<file path="src/rtl/seq_divider.sv">
`timescale 1ns/1ps
`default_nettype none
// ============================================================================
// Module      : seq_divider
// Description : Iterative radix-2 restoring divider for RV32M DIV/DIVU/REM/REMU
//               with divide-by-zero / signed-overflow fast path. Optional result
//               reuse cache enabled by the DIV_REUSE_EN macro.
// Revision    : 1.0 - initial release
// ============================================================================
module seq_divider #(
    parameter int XLEN = 32
) (
    input  logic            clk_i,
    input  logic            rst_i,
    input  logic [2:0]      MDU_op_i,
    input  logic            start_i,
    input  logic [XLEN-1:0] numerator_i,
    input  logic [XLEN-1:0] denominator_i,
    output logic [XLEN-1:0] quotient_o,
    output logic [XLEN-1:0] remainder_o,
    output logic            done_o,
    output logic            busy_o
);

    localparam int CNT_W = $clog2(XLEN);
    localparam logic [CNT_W-1:0] LAST_STEP = CNT_W'(XLEN - 1);
    localparam logic [XLEN-1:0]  INT_MIN   = {1'b1, {(XLEN-1){1'b0}}};

    typedef enum logic [1:0] {
        IDLE = 2'd0,
        BUSY = 2'd1,
        SIGN = 2'd2,
        DONE = 2'd3
    } state_t;

    state_t state, state_next;

    logic [CNT_W-1:0] count;
    logic [XLEN-1:0]  rem, dvd, dsr;
    logic             num_neg, den_neg;

    logic            accept, op_signed, div_zero, overflow, reuse_hit, fast;
    logic [XLEN-1:0] num_mag, den_mag, hit_q, hit_r;
    logic [XLEN:0]   shifted, diff;
    logic            no_borrow;
    logic            unused_op;

    // Bit 1 (DIV vs REM) only matters to the MDU's result select.
    assign unused_op = MDU_op_i[1];

    assign accept    = (state == IDLE) && start_i && MDU_op_i[2];
    assign op_signed = !MDU_op_i[0];
    assign div_zero  = (denominator_i == '0);
    assign overflow  = op_signed && (numerator_i == INT_MIN) && (denominator_i == '1);
    assign fast      = reuse_hit || div_zero || overflow;
    assign num_mag   = (op_signed && numerator_i[XLEN-1])   ? -numerator_i   : numerator_i;
    assign den_mag   = (op_signed && denominator_i[XLEN-1]) ? -denominator_i : denominator_i;

    assign shifted   = {rem, dvd[XLEN-1]};
    assign diff      = shifted - {1'b0, dsr};
    assign no_borrow = !diff[XLEN];

    assign done_o = (state == DONE);
    assign busy_o = (state == BUSY) || (state == SIGN);

    always_ff @(posedge clk_i) begin
        if (rst_i) state <= IDLE;
        else       state <= state_next;
    end

    always_comb begin
        state_next = state;
        case (state)
            IDLE: if (accept) state_next = fast ? DONE : BUSY;
            BUSY: begin
                if (!start_i)                state_next = IDLE;
                else if (count == LAST_STEP) state_next = SIGN;
            end
            SIGN: state_next = start_i ? DONE : IDLE;
            DONE: state_next = IDLE;
            default: state_next = IDLE;
        endcase
    end

    always_ff @(posedge clk_i) begin
        if (rst_i) begin
            quotient_o  <= '0;
            remainder_o <= '0;
            count       <= '0;
            rem         <= '0;
            dvd         <= '0;
            dsr         <= '0;
            num_neg     <= 1'b0;
            den_neg     <= 1'b0;
        end else begin
            case (state)
                IDLE: if (accept) begin
                    num_neg <= op_signed & numerator_i[XLEN-1];
                    den_neg <= op_signed & denominator_i[XLEN-1];
                    dvd     <= num_mag;
                    dsr     <= den_mag;
                    rem     <= '0;
                    count   <= '0;
                    if (reuse_hit) begin
                        quotient_o  <= hit_q;
                        remainder_o <= hit_r;
                    end else if (div_zero) begin
                        quotient_o  <= '1;
                        remainder_o <= numerator_i;
                    end else if (overflow) begin
                        quotient_o  <= INT_MIN;
                        remainder_o <= '0;
                    end
                end
                // dvd shifts out dividend bits and collects quotient bits.
                BUSY: if (start_i) begin
                    rem   <= no_borrow ? diff[XLEN-1:0] : shifted[XLEN-1:0];
                    dvd   <= {dvd[XLEN-2:0], no_borrow};
                    count <= count + 1'b1;
                end
                SIGN: if (start_i) begin
                    quotient_o  <= (num_neg ^ den_neg) ? -dvd : dvd;
                    remainder_o <= num_neg ? -rem : rem;
                end
                default: ;
            endcase
        end
    end

`ifdef DIV_REUSE_EN
    logic            reuse_valid, signed_q, reuse_signed;
    logic [XLEN-1:0] num_q, den_q, reuse_num, reuse_den;

    assign reuse_hit = reuse_valid && (reuse_signed == op_signed) &&
                       (reuse_num == numerator_i) && (reuse_den == denominator_i);

    always_ff @(posedge clk_i) begin
        if (rst_i) begin
            reuse_valid  <= 1'b0;
            signed_q     <= 1'b0;
            reuse_signed <= 1'b0;
            num_q        <= '0;
            den_q        <= '0;
            reuse_num    <= '0;
            reuse_den    <= '0;
            hit_q        <= '0;
            hit_r        <= '0;
        end else begin
            if (accept) begin
                num_q    <= numerator_i;
                den_q    <= denominator_i;
                signed_q <= op_signed;
            end
            if (busy_o && !start_i) begin
                reuse_valid <= 1'b0;
            end else if (state == DONE) begin
                reuse_valid  <= 1'b1;
                reuse_signed <= signed_q;
                reuse_num    <= num_q;
                reuse_den    <= den_q;
                hit_q        <= quotient_o;
                hit_r        <= remainder_o;
            end
        end
    end
`else
    assign reuse_hit = 1'b0;
    assign hit_q     = '0;
    assign hit_r     = '0;
`endif

endmodule
`default_nettype wire

</file>
<file path="config.mk">
export PLATFORM = ihp-sg13g2
export DESIGN_NAME = seq_divider
export DESIGN_NICKNAME = d
export VERILOG_FILES = /design/src/rtl/seq_divider.sv
export SDC_FILE = /design/constraint.sdc
export NUM_CORES = 1
export LEC_CHECK = 0
export BUFFER_PORTS_ARGS = -buffer_cell sg13g2_buf_2
export CORE_ASPECT_RATIO = 2
export CORE_MARGIN = 25
export CORE_UTILIZATION = 40
export CTS_BUF_LIST = sg13g2_buf_8
export CTS_CLUSTER_SIZE = 6
export DETAILED_ROUTE_END_ITERATION = 12
export HOLD_SLACK_MARGIN = 0.06
export PLACE_DENSITY = 0.69
export REMOVE_ABC_BUFFERS = 1
export SETUP_SLACK_MARGIN = 0.3
export SYNTH_ARGS = -nofsm -noshare
export SYNTH_HDL_FRONTEND = slang
export SYNTH_SLANG_ARGS = --single-unit
export TNS_END_PERCENT = 30
</file>
<file path="constraint.sdc">
create_clock -name clk_i -period 2.1 [get_ports clk_i]
set_input_delay 0.105 -clock clk_i [delete_from_list [all_inputs] [get_ports clk_i]]
set_output_delay 0.105 -clock clk_i [all_outputs]
set_load 0.02 [all_outputs]
</file>
## Word-level counts from Yosys, hierarchy flattened

Index checks and enable logic that the tools add are counted.

- Register bits after elaboration: 169
- Input bits: 70
- Output and inout port bits: 66

- Add/subtract/negate cells: 6
- Equality and inequality tests: 11
- Mux-type cells: 30
- Bitwise gates (word level): 3
- Reductions and logical operators: 18

Operators with widths:

| kind | number |
|---|---|
| $mux W32 | 17 |
| $pmux W32 S2 | 4 |
| $neg A32 Y32 | 4 |
| $eq A32 B32 Y1 const B | 2 |
| $sub A33 B32 Y33 | 1 |
| $logic_not A32 Y1 | 1 |
| $mux W2 | 5 |
| $mux W5 | 2 |
| $pmux W5 S2 | 1 |
| $pmux W2 S4 | 1 |
| $logic_and A1 B1 Y1 | 6 |
| $ne A2 B2 Y1 const B | 3 |
| $add A5 B1 Y5 const B | 1 |
| $eq A5 B5 Y1 const B | 1 |
| $eq A2 B2 Y1 const B | 2 |
| $reduce_and A2 Y1 | 2 |
| $reduce_and A4 Y1 | 1 |
| $reduce_bool A2 Y1 | 2 |
| $ne A3 B2 Y1 const B | 1 |
| $ne A3 B3 Y1 const B | 1 |
| $reduce_and A3 Y1 | 1 |
| $and A1 B1 Y1 | 2 |
| $eq A2 B1 Y1 const B | 1 |
| $logic_not A1 Y1 | 2 |
| 3 further kinds | 4 |

## Depth between registers and ports, before layout

Gate-level depths: netlist of the first run.

- Depth in word-level cells: 7
- Gate-level depth with buffers: 20
- Mapped depth without buffers: 12

## Worst setup path before layout of the first run

No wires, ideal clock.

- Path type: register -> register
- Start point: register rem[0]
- End point: register remainder_o[31]
- Setup time: 0.130 ns
- Arrival: 2.099 ns
- Required time: 1.970 ns
- Setup slack: -0.128 ns
- Cell stages (with the launch flop): 18
- Cell sequence: dfrbpq_1 > buf_2 > or4_1 > buf_2 > nor4_2 > nand4_1 > buf_4 > or3_1 > buf_2 > nor4_2 > nand2b_1 > or3_1 > buf_2 > nand3b_1 > o21ai_1 > xnor2_1 > a221oi_1 > nor3_1

- Cells in the longest elaborated chain, start to end: 4

Ends and longest elaborated chain:

| element | RTL line | text |
|---|---|---|
| start: declaration | 39 | `logic [XLEN-1:0] rem, dvd, dsr;` |
| start signal: assignment | 117 | `rem <= no_borrow ? diff[XLEN-1:0] : shifted[XLEN-1:0];` |
| $neg A32 Y32 | 123 | `remainder_o <= num_neg ? -rem : rem;` |
| $mux W32 | 123 |  |
| $mux W32 | 121 | `SIGN: if (start_i) begin` |
| $pmux W32 S2 | 96 | `case (state)` |
| end signal: assignment | 106 | `remainder_o <= hit_r;` |
| end signal: assignment | 109 | `remainder_o <= numerator_i;` |
| end signal: assignment | 123 |  |
| end: declaration | 20 | `output logic [XLEN-1:0] remainder_o,` |

Every way passes these cells. The select of a mux whose other input is x is not followed.
A chain may end at the register's enable or synchronous reset.

## Worst setup path after layout of the first run

- Start point: register rem[13]
- End point: register rem[0]

- Cells in the longest elaborated chain, start to end: 4

Ends and longest elaborated chain:

| element | RTL line | text |
|---|---|---|
| $sub A33 B32 Y33 | 60 | `assign diff = shifted - {1'b0, dsr};` |
| $mux W32 | 117 |  |
| $mux W32 | 116 | `BUSY: if (start_i) begin` |
| $pmux W32 S2 | 96 |  |

Every way passes these cells. The select of a mux whose other input is x is not followed.

==> flow_summary_export.csv, run 1 <==
group,metric,value,unit
floorplanning,core,58500,sq um
cts,cts_root_buf,"buf_8",
floorplanning,rows,90,
sta,fanout_violations,1,
synth,ys_seq_elements,169,
power_and_ir_drop,clkPwrFrac,0.321,
floorplanning,die-width,223,um
setup_path,setup.worst_path.start_class,"flip-flop",
outcome,violations,"max-fanout violations, negative setup slack",
place,gp_congestion,0.506,
setup_path,r2r-start,"rem[13]$_SDFFE_PP0P_",
sta,setup_violations,34,
sta,fin_worst_skew,8.64,ps
setup_path,timing.reg2reg.setup_slack,-270,ps
synth,seq_area_frac_synth,0.348,
final_layout,finalNetCount,2442,
power_and_ir_drop,power.leakage,1910,nW
final_layout,nFillCells,3414,
final_layout,area_growth,28.3,%
floorplanning,io_pins,136,
final_layout,layout_common_cells,"buf_1 (323), nand2_1 (214), nor2_1 (188)",
job,drv_cap,0,
grt,gr-usage-all-layers,0.0865,
final_layout,antenna_cells,0,
setup_path,startpoint,"rem[13]$_SDFFE_PP0P_",
sta,final_max_slew_viol_count,0,
cts,h-tree-depth,5,
power_and_ir_drop,power_frac_seq,0.538,
power_and_ir_drop,finalPower,8.45,mW
worst_hold_path,holdCritPathClass,"input port to flip-flop",
cts,clock_latency,320,ps
place,hpwl,47.2,mm
final_layout,mostFrequentLayoutCell,"buf_1",
cts,cts_tree,"done",
setup_path,reg2regPathDepth,18,
detailed_routing,drt_iter0_drc,805,
floorplanning,die_h,395,um
sta,maxSlewHeadroom,0.827,
grt,antenna_found_initial,0,
setup_path,required,2300,ps
floorplanning,tapCellCount,0,
detailed_routing,ant_nets,0,
setup_path,arrival,2570,ps
setup_path,worst-setup-path-type,"flip-flop to flip-flop",
cts,cts_sinks,169,
outcome,outcome,"finished with violations",
cts,path_clk_slew,30,ps
sta,max_freq,421,MHz
power_and_ir_drop,combPwrFrac,0.141,
detailed_routing,wl_per_cell,24.5,um
sta,fin_ws,-275,ps
place,port_buffers,134,
setup_path,cp-end-kind,"flip-flop",
sta,hold_ws,112,ps
synth,netlist_area,23800,sq um
cts,cts_buffers,49,
synth,ys.warnings.count,1,
detailed_routing,vias,13700,
sta,min_period,2370,ps
power_and_ir_drop,irDropWorstVdd,5.07,mV
grt,grt_max_degree,17,
grt,grt_pass1_vias,12900,
sta,finalHoldViolations,0,
detailed_routing,drt_first_pass_iters,5,
floorplanning,dieArea,87900,sq um
power_and_ir_drop,switchingPower,1.73,mW
sta,worstMarginPinSlew,435,ps
synth,yosysUniqueCellTypes,35,
detailed_routing,wirelength,58.2,mm
final_layout,final_layout_size_suffix_gt1_frac,0.168,
synth,synthCells,1822,
setup_path,crit_end,"rem[0]$_SDFFE_PP0P_",
power_and_ir_drop,cell_internal_pwr,6.72,mW
setup_path,reg2reg_to,"rem[0]$_SDFFE_PP0P_",
sta,period_share,1.13,
power_and_ir_drop,p_sw_frac,0.204,
detailed_routing,drc_errors,0,
power_and_ir_drop,p_per_area,276,nW/um^2
grt,grt_pass1_wl,87.3,mm
synth,avgSynthCellArea,13.1,sq um
floorplanning,start_util,0.407,
detailed_routing,routed_via_density,5.75,
grt,grt-ovfl-total,0,
setup_path,cp_max_fo,5,
sta,rsz0062_at_grt,"true",
cts,cts_buffer_depth,3,
synth,synth-main-ff-cell,"dfrbpq_1",
## worst min path at each step
stage                                     start                            to  slack [ps]  cells past startpoint
floorplan                                 rst_i         count[1]$_SDFFE_PP0P_         160                      1
global placement    remainder_o[9]$_SDFFE_PP0P_   remainder_o[9]$_SDFFE_PP0P_         290                      2
detailed placement  remainder_o[9]$_SDFFE_PP0P_   remainder_o[9]$_SDFFE_PP0P_         290                      2
CTS                             numerator_i[28]  remainder_o[28]$_SDFFE_PP0P_          60                      3
global route                  denominator_i[29]          dsr[29]$_SDFFE_PP0P_          80                      5
finish                         denominator_i[3]           dsr[3]$_SDFFE_PP0P_         110                      5
## routing by layer
layer | wire (um) | GRT usage | up-vias
Metal2 | 33000 | 0.242 | 6049
Metal1 | - | - | 7107
Metal5 | 37 | 0 | -
Metal4 | 3640 | 0.00461 | 8
Metal3 | 21500 | 0.114 | 515
## worst max-delay path, stage by stage (launching register included)
cell	delay [ps]
dfrbpq_2	180
xor2_1	110
nor4_1	140
buf_2	130
a221oi_1	110
o21ai_1	130
a22oi_1	100
buf_4	100
a21o_1	130
a22oi_1	180
buf_1	120
nand3b_1	70
nand4_1	120
buf_4	140
buf_8	90
nor3_2	100
xnor2_1	140
buf_2	110
o21ai_1	50
## cell type report
cell class	count	area [sq um]	area share
Multi-Input combinational cell	1337	13500	0.443
Timing Repair Buffer	587	5990	0.196
Clock buffer	49	1160	0.0378
Inverter	59	321	0.0105
Tie cell	169	1230	0.0401
Clock inverter	9	49.0	0.00160
Sequential cell	169	8300	0.271
## through the flow
step / instance area, sq um / TNS, ps / util / std cells / setup slack (ps)
finish: 30600 / -7050 / 0.523 / 2379 / -275
global route: 30600 / -11830 / 0.523 / 2379 / -412
CTS: 29500 / -4480 / 0.505 / 2371 / -181
detailed placement: 27300 / -21050 / 0.468 / 2262 / -300
global placement: 27300 / -18960 / 0.468 / 2262 / -274
floorplan: 22800 / -99880 / - / 1734 / -1130
## cell usage after synthesis (2+ instances only)
library cell	number	area [sq um]
and4_1	4	58.1
buf_4	11	160
o21ai_1	126	1140
nand3_1	28	254
xor2_1	37	537
a22oi_1	12	130
and2_1	10	90.7
nand2b_1	51	463
xnor2_1	138	2000
inv_1	59	321
nor4_2	7	152
a21o_1	14	178
a21oi_1	162	1470
nor3_1	112	1020
nor4_1	27	294
nand4_1	23	250
dfrbpq_1	169	8280
or2_1	16	145
nand2_1	245	1780
nor2b_1	49	445
or4_1	8	116
buf_8	12	283
a221oi_1	42	610
nor2_2	2	21.8
and3_1	9	114
or3_1	8	102
nor2_1	193	1400
buf_2	44	399
nand3b_1	11	140
buf_1	188	1360
## what timing repair did
item	4_1_cts	5_1_grt
hold endpoints to repair	35	3
hold buffers	33	3
setup buffers	18	5
pin swaps	55	97
endpoints found under the setup margin	97	104
gates resized for setup	38	127
## power groups by stage
| stage | combinational [mW] | clock [mW] | sequential [mW] |
|---|---|---|---|
| 2_1_floorplan | 0.586 | 0 | 4.60 |
| 3_3_place_gp | 1.04 | 0 | 4.58 |
| 3_5_place_dp | 1.06 | 0 | 4.58 |
| 4_1_cts | 1.13 | 2.73 | 4.55 |
| 5_1_grt | 1.31 | 2.88 | 4.56 |
| 6_report | 1.19 | 2.71 | 4.55 |
## kinds of logic (layout without fill, tap and decap cells)
group	Yosys count	count (layout)	share of synthesized area
multiplexers	1	1	0.000762
other	1	169	0.000305
AND/OR/NAND/NOR	805	805	0.289
AO/OA/AOI/OAI	356	356	0.148
buffers and inverters	315	704	0.108
flip-flops	169	169	0.348
XOR/XNOR	175	175	0.107
## flip-flops by register name, summed over array words and instances (netlist names)
name / count
quotient_o: 32
num_neg: 1
dsr: 32
count: 5
dvd: 32
remainder_o: 32
state: 2
den_neg: 1
rem: 32
Power figures use the tool's default switching activity.
==> run 2, diff against run 1 <==
--- a/config.mk
+++ b/config.mk
@@ -6,8 +6,9 @@
 export NUM_CORES = 1
 export LEC_CHECK = 0
 export BUFFER_PORTS_ARGS = -buffer_cell sg13g2_buf_2
+export CAP_MARGIN = 10
 export CORE_ASPECT_RATIO = 2
-export CORE_MARGIN = 25
+export CORE_MARGIN = 20
 export CORE_UTILIZATION = 40
 export CTS_BUF_LIST = sg13g2_buf_8
 export CTS_CLUSTER_SIZE = 6
==> constraint.sdc (replaced) <==
create_clock -name clk_i -period 2.1 [get_ports clk_i]
set_input_delay 0.63 -clock clk_i [delete_from_list [all_inputs] [get_ports clk_i]]
set_output_delay 0.63 -clock clk_i [all_outputs]
set_load 0.02 [all_outputs]
==> run 2 against run 1 <==
  * The flow still finishes with violations (max-fanout violations, negative setup slack)
  * Clock power about the same
  * Sequential power about the same
  * Maximum frequency fell by 15%
  * Final cell count grew 3.2%
  * Hold slack improved by 180 ps
  * Final area rose by 2.9%
  * Via count rose by 4.7%
  * Sequential share of layout area fell by 0.82 points
  * Setup slack worse by 420 ps
  * First-iteration DRC count up 13%
  * Utilization grew 1.4 points
  * Critical endpoint is now dvd[11]$_SDFFE_PP0P_
  * Largest cell class unchanged
  * Largest power group unchanged
  * Highest routed layer unchanged
==> flow_summary_export.csv, run 2 (synthesized netlist as in run 1, its figures left out) <==
group,metric,value,unit
outcome,outcome,"finished with violations",
outcome,violations,"max-fanout violations, negative setup slack",
setup_path,required,2290,ps
cts,cts_buffers,49,
power_and_ir_drop,p_per_area,269,nW/um^2
cts,clock_latency,320,ps
sta,max_freq,358,MHz
detailed_routing,drc_errors,0,
grt,grt_pass1_vias,13400,
place,port_buffers,134,
power_and_ir_drop,power.leakage,1880,nW
detailed_routing,drt_first_pass_iters,4,
grt,grt_max_degree,17,
floorplanning,dieArea,81900,sq um
grt,grtUsagemetal4,0.00452,
detailed_routing,wirelength,60.2,mm
detailed_routing,vias,14300,
final_layout,mostFrequentLayoutCell,"buf_1",
sta,period_share,1.33,
cts,postCtsHoldBufs,0,
place,gp_congestion,0.517,
sta,fin_ws,-691,ps
power_and_ir_drop,finalPower,8.48,mW
grt,grt-ovfl-total,0,
final_layout,area_growth,32.1,%
setup_path,cp_max_fo,2,
sta,worstMarginPinSlew,465,ps
detailed_routing,drt_iter0_drc,906,
sta,setup_violations,108,
cts,h-tree-depth,5,
sta,finalSetupTns,-41450,ps
final_layout,fin_cells,2455,
detailed_routing,routed_via_density,5.84,
final_layout,final_layout_size_suffix_gt1_frac,0.189,
final_layout,finalNetCount,2518,
floorplanning,rows,90,
final_layout,layout_common_cells,"buf_1 (398), nand2_1 (201), buf_2 (184)",
setup_path,cp-end-kind,"flip-flop",
place,post-place-ws,-896,ps
final_layout,stdcell_area,31500,sq um
setup_path,arrival,2980,ps
setup_path,worst-setup-path-type,"input port to flip-flop",
floorplanning,core,58600,sq um
place,placed_cell_area,27800,sq um
floorplanning,io_pins,136,
setup_path,setup.worst_path.start_class,"input port",
cts,cts_sinks,169,
worst_hold_path,holdCritPathClass,"flip-flop to flip-flop",
grt,gr-usage-metal3,0.120,
floorplanning,die-width,213,um
cts,path_clk_slew,30,ps
floorplanning,die_h,385,um
floorplanning,start_util,0.406,
grt,gr-usage-all-layers,0.0965,
grt,grt_pass1_wl,91.2,mm
sta,finalHoldViolations,0,
place,dp_cells,2327,
floorplanning,tapCellCount,0,
grt,grt_busiest_layer,"Metal2",
sta,maxSlewHeadroom,0.814,
final_layout,antenna_cells,0,
detailed_routing,ant_nets,0,
sta,rsz0062_at_grt,"true",
power_and_ir_drop,irDropWorstVdd,6.48,mV
sta,fanout_violations,1,
grt,grtUsagemetal2,0.279,
grt,antenna_found_initial,0,
cts,cts_root_buf,"buf_8",
sta,fin_worst_skew,7.44,ps
sta,min_period,2790,ps
cts,cts_buffer_depth,3,
place,hpwl,48.2,mm
cts,cts_tree,"done",
job,drv_cap,0,
detailed_routing,wl_per_cell,24.5,um
sta,final_max_slew_viol_count,0,
-- run 2: critical path, cell delays in order --
cell,delay [ps]
buf_16,60
or4_1,240
nor4_2,190
buf_1,120
buf_2,90
buf_8,70
buf_8,60
buf_8,60
buf_8,60
buf_1,60
buf_1,60
buf_1,70
buf_1,70
buf_1,70
buf_1,90
buf_2,100
buf_8,80
buf_8,60
buf_8,60
buf_8,60
buf_8,60
nand2_2,50
o21ai_1,140
xnor2_1,110
o21ai_1,100
nand2_1,70
a21oi_1,70
-- run 2: through the flow --
step                hold WS (ps)   util
floorplan                    279      -
global placement             287  0.475
detailed placement           290  0.475
CTS                          292  0.523
global route                 301  0.537
finish                       289  0.537
-- run 2: metal layers --
layer	wire length [um]	share of wire
Metal2	34400	0.57
Metal3	21200	0.35
Metal4	4590	0.076
Metal5	16	0.00027
-- run 2: report_power, final --
part / total [mW] / internal (mW) / switching [mW]
clock network: 2.71 / 1.72 / 0.989
registers: 4.55 / 4.49 / 0.0599
logic: 1.22 / 0.517 / 0.699
total: 8.48 / 6.73 / 1.75
-- run 2: layout make-up --
type,instances,area (sq um)
Multi-Input combinational cell,1337,13700
Tie cell,169,1230
Timing Repair Buffer,663,6750
Clock buffer,49,1160
Inverter,59,321
Fill cell,3398,27200
Sequential cell,169,8280
Clock inverter,9,49.0
-- run 2: worst paths after layout --
kind                            cells past startpoint  slack (ps)                         from                     endpoint
worst max register to register                     31        -540          dsr[0]$_SDFFE_PP0P_          rem[3]$_SDFFE_PP0P_
worst max-delay path                               27        -690               numerator_i[3]         dvd[11]$_SDFFE_PP0P_
worst min register to register                      2         290  quotient_o[23]$_SDFFE_PP0P_  quotient_o[23]$_SDFFE_PP0P_
worst min-delay path                                2         290  quotient_o[23]$_SDFFE_PP0P_  quotient_o[23]$_SDFFE_PP0P_
-- run 2: what timing repair did --
action	4_1_cts	5_1_grt
hold endpoints to repair	0	0
setup buffers	60	10
resized for setup	152	107
endpoints found under the setup margin	131	137
pin swaps	110	112
==> run 3, diff against run 2 <==
==> constraint.sdc (replaced) <==
create_clock -name clk_i -period 2.1 [get_ports clk_i]
set_input_delay 0.105 -clock clk_i [delete_from_list [all_inputs] [get_ports clk_i]]
set_output_delay 0.105 -clock clk_i [all_outputs]
set_load 0.02 [all_outputs]
==> run 3 against run 2 <==
  * The flow still finishes with violations (max-fanout violations, negative setup slack)
  * Hold slack lost 220 ps
  * Sequential cell count unchanged
  * Critical path type is now flip-flop to flip-flop
  * Die area stayed put
  * Critical endpoint is now rem[17]$_SDFFE_PP0P_
  * Final area down 5.9%
  * First-iteration DRC count rose by 2.6%
  * Clock power hardly changed
==> flow_summary_export.csv, run 3 (synthesized netlist as in run 1, its figures left out) <==
group,metric,value,unit
sta,max_freq,442,MHz
detailed_routing,vias,13600,
sta,worstMarginPinSlew,514,ps
sta,period_share,1.08,
job,drv_cap,0,
sta,hold_ws,72.6,ps
sta,fin_ws,-162,ps
setup_path,critPathBufInv,4,
detailed_routing,ant_nets,0,
sta,finalHoldViolations,0,
detailed_routing,drt_first_pass_iters,7,
detailed_routing,wl_per_cell,24.2,um
detailed_routing,drt_iter0_drc,930,
floorplanning,tapCellCount,0,
setup_path,cp_max_fo,5,
sta,min_period,2260,ps
final_layout,mostFrequentLayoutCell,"buf_1",
sta,setup_violations,32,
worst_hold_path,min_from,"denominator_i[25]",
setup_path,timing.reg2reg.setup_slack,-160,ps
grt,grt_pass1_wl,86.8,mm
place,port_buffers,134,
setup_path,arrival,2470,ps
setup_path,crit_slowest_cell,"dfrbpq_2",
setup_path,required,2300,ps
floorplanning,start_util,0.406,
sta,rsz0062_at_grt,"true",
sta,finalSetupTns,-3530,ps
floorplanning,die_h,385,um
grt,grt_max_degree,17,
sta,final_max_slew_viol_count,0,
setup_path,cpPeakStageDelay,190,ps
sta,fin_worst_skew,9.35,ps
sta,maxSlewHeadroom,0.795,
grt,antenna_found_initial,0,
sta,fanout_violations,1,
power_and_ir_drop,irDropWorstVdd,12.1,mV
outcome,violations,"max-fanout violations, negative setup slack",
final_layout,nFillCells,3573,
detailed_routing,routed_via_density,5.80,
setup_path,cp-end-kind,"flip-flop",
setup_path,setup.worst_path.start_class,"flip-flop",
final_layout,area_growth,24.3,%
setup_path,reg2reg_to,"rem[17]$_SDFFE_PP0P_",
grt,gr-usage-all-layers,0.0917,
detailed_routing,wirelength,56.9,mm
cts,path_clk_slew,30,ps
power_and_ir_drop,p_per_area,285,nW/um^2
grt,grt_pass1_vias,12900,
setup_path,worst-setup-path-type,"flip-flop to flip-flop",
floorplanning,dieArea,81900,sq um
final_layout,finalNetCount,2413,
detailed_routing,drc_errors,0,
cts,clock_latency,320,ps
floorplanning,rows,90,
final_layout,layout_common_cells,"buf_1 (313), nand2_1 (241), nor2_1 (189)",
worst_hold_path,hold_end,"dsr[25]$_SDFFE_PP0P_",
place,gp_congestion,0.513,
power_and_ir_drop,finalPower,8.44,mW
place,hpwl,46.6,mm
power_and_ir_drop,power.leakage,1940,nW
cts,h-tree-depth,5,
cts,cts_buffers,49,
setup_path,cp_top_family,"simple AND/OR/NAND/NOR gates",
worst_hold_path,worstHoldPathCells,4,
floorplanning,core,58600,sq um
outcome,outcome,"finished with violations",
cts,cts_root_buf,"buf_8",
cts,cts_buffer_depth,3,
cts,cts_tree,"done",
setup_path,worstPathCellList,"xor2_1, nor4_1, buf_2, a221oi_1, o21ai_1, a22oi_1, buf_4, a21o_1, a22oi_1, nand3b_1, nand4_1, buf_4, buf_1, or2_2, or4_1, nand3_1",
setup_path,r2r-start,"rem[15]$_SDFFE_PP0P_",
grt,grt-ovfl-total,0,
floorplanning,io_pins,136,
final_layout,final_layout_size_suffix_gt1_frac,0.145,
cts,cts_sinks,169,
final_layout,antenna_cells,0,
worst_hold_path,holdCritPathClass,"input port to flip-flop",
setup_path,reg2regPathDepth,16,
floorplanning,die-width,213,um
run 3: cell count changes in the layout (fill, tap and decap cells not counted), sizes merged:
cell / before / now
buf: 712 / 578
dlygate4sd3: 0 / 29
run 3: worst max path at each step:
stage | from | endpoint | depth (start not counted)
2_1_floorplan | numerator_i[3] | remainder_o[22]$_SDFFE_PP0P_ | 11
3_3_place_gp | numerator_i[3] | remainder_o[25]$_SDFFE_PP0P_ | 14
3_5_place_dp | numerator_i[3] | remainder_o[25]$_SDFFE_PP0P_ | 14
4_1_cts | dsr[15]$_SDFFE_PP0P_ | rem[24]$_SDFFE_PP0P_ | 15
5_1_grt | dsr[23]$_SDFFE_PP0P_ | rem[8]$_SDFFE_PP0P_ | 14
6_report | rem[15]$_SDFFE_PP0P_ | rem[17]$_SDFFE_PP0P_ | 16
run 3: layout make-up:
| type | count | area, sq um | area share |
|---|---|---|---|
| multi-input combinational | 1337 | 13300 | 0.450 |
| sequential | 169 | 8300 | 0.280 |
| timing repair buffer | 558 | 5250 | 0.177 |
| tie | 169 | 1230 | 0.0414 |
| clock buffer | 49 | 1160 | 0.0390 |
| inverter | 59 | 321 | 0.0108 |
| clock inverter | 9 | 49.0 | 0.00165 |
run 3: per-layer routing:
metal / up-vias / GRT usage / wire length (um)
Metal1: 7022 / - / -
Metal2: 6071 / 0.258 / 31600
Metal3: 528 / 0.119 / 21000
Metal4: 2 / 0.00522 / 4250
Metal5: - / 0 / 1
run 3: per-stage QoR:
| stage | utilization | setup WS, ps | instances | instance area (sq um) |
|---|---|---|---|---|
| detailed placement | 0.464 | -449 | 2248 | 27200 |
| CTS | 0.500 | -152 | 2340 | 29300 |
| finish | 0.505 | -162 | 2350 | 29600 |
| global placement | 0.464 | -454 | 2248 | 27200 |
| floorplan | - | -1130 | 1734 | 22800 |
| global route | 0.505 | -316 | 2350 | 29600 |
run 3: worst reg2reg max path: stages, from the launching register on:
cell and delay, ps:
dfrbpq_2 190, xor2_1 100, nor4_1 140, buf_2 120, a221oi_1 90, o21ai_1 120
a22oi_1 100, buf_4 100, a21o_1 130, a22oi_1 180, nand3b_1 120, nand4_1 120
buf_4 150, buf_1 90, or2_2 170, or4_1 170, nand3_1 50
run 3: repair_timing:
action	CTS	global route
hold buffers	29	0
setup buffers	5	10
hold endpoints to repair	31	0
endpoints found under the setup margin	98	106
pin swaps	47	65
gates resized for setup	54	46
run 3: report_power, final:
part / internal (mW) / total, mW / switching, mW
sequential: 4.49 / 4.55 / 0.0592
combinational: 0.488 / 1.16 / 0.672
clock: 1.72 / 2.73 / 1.01
total: 6.70 / 8.44 / 1.74
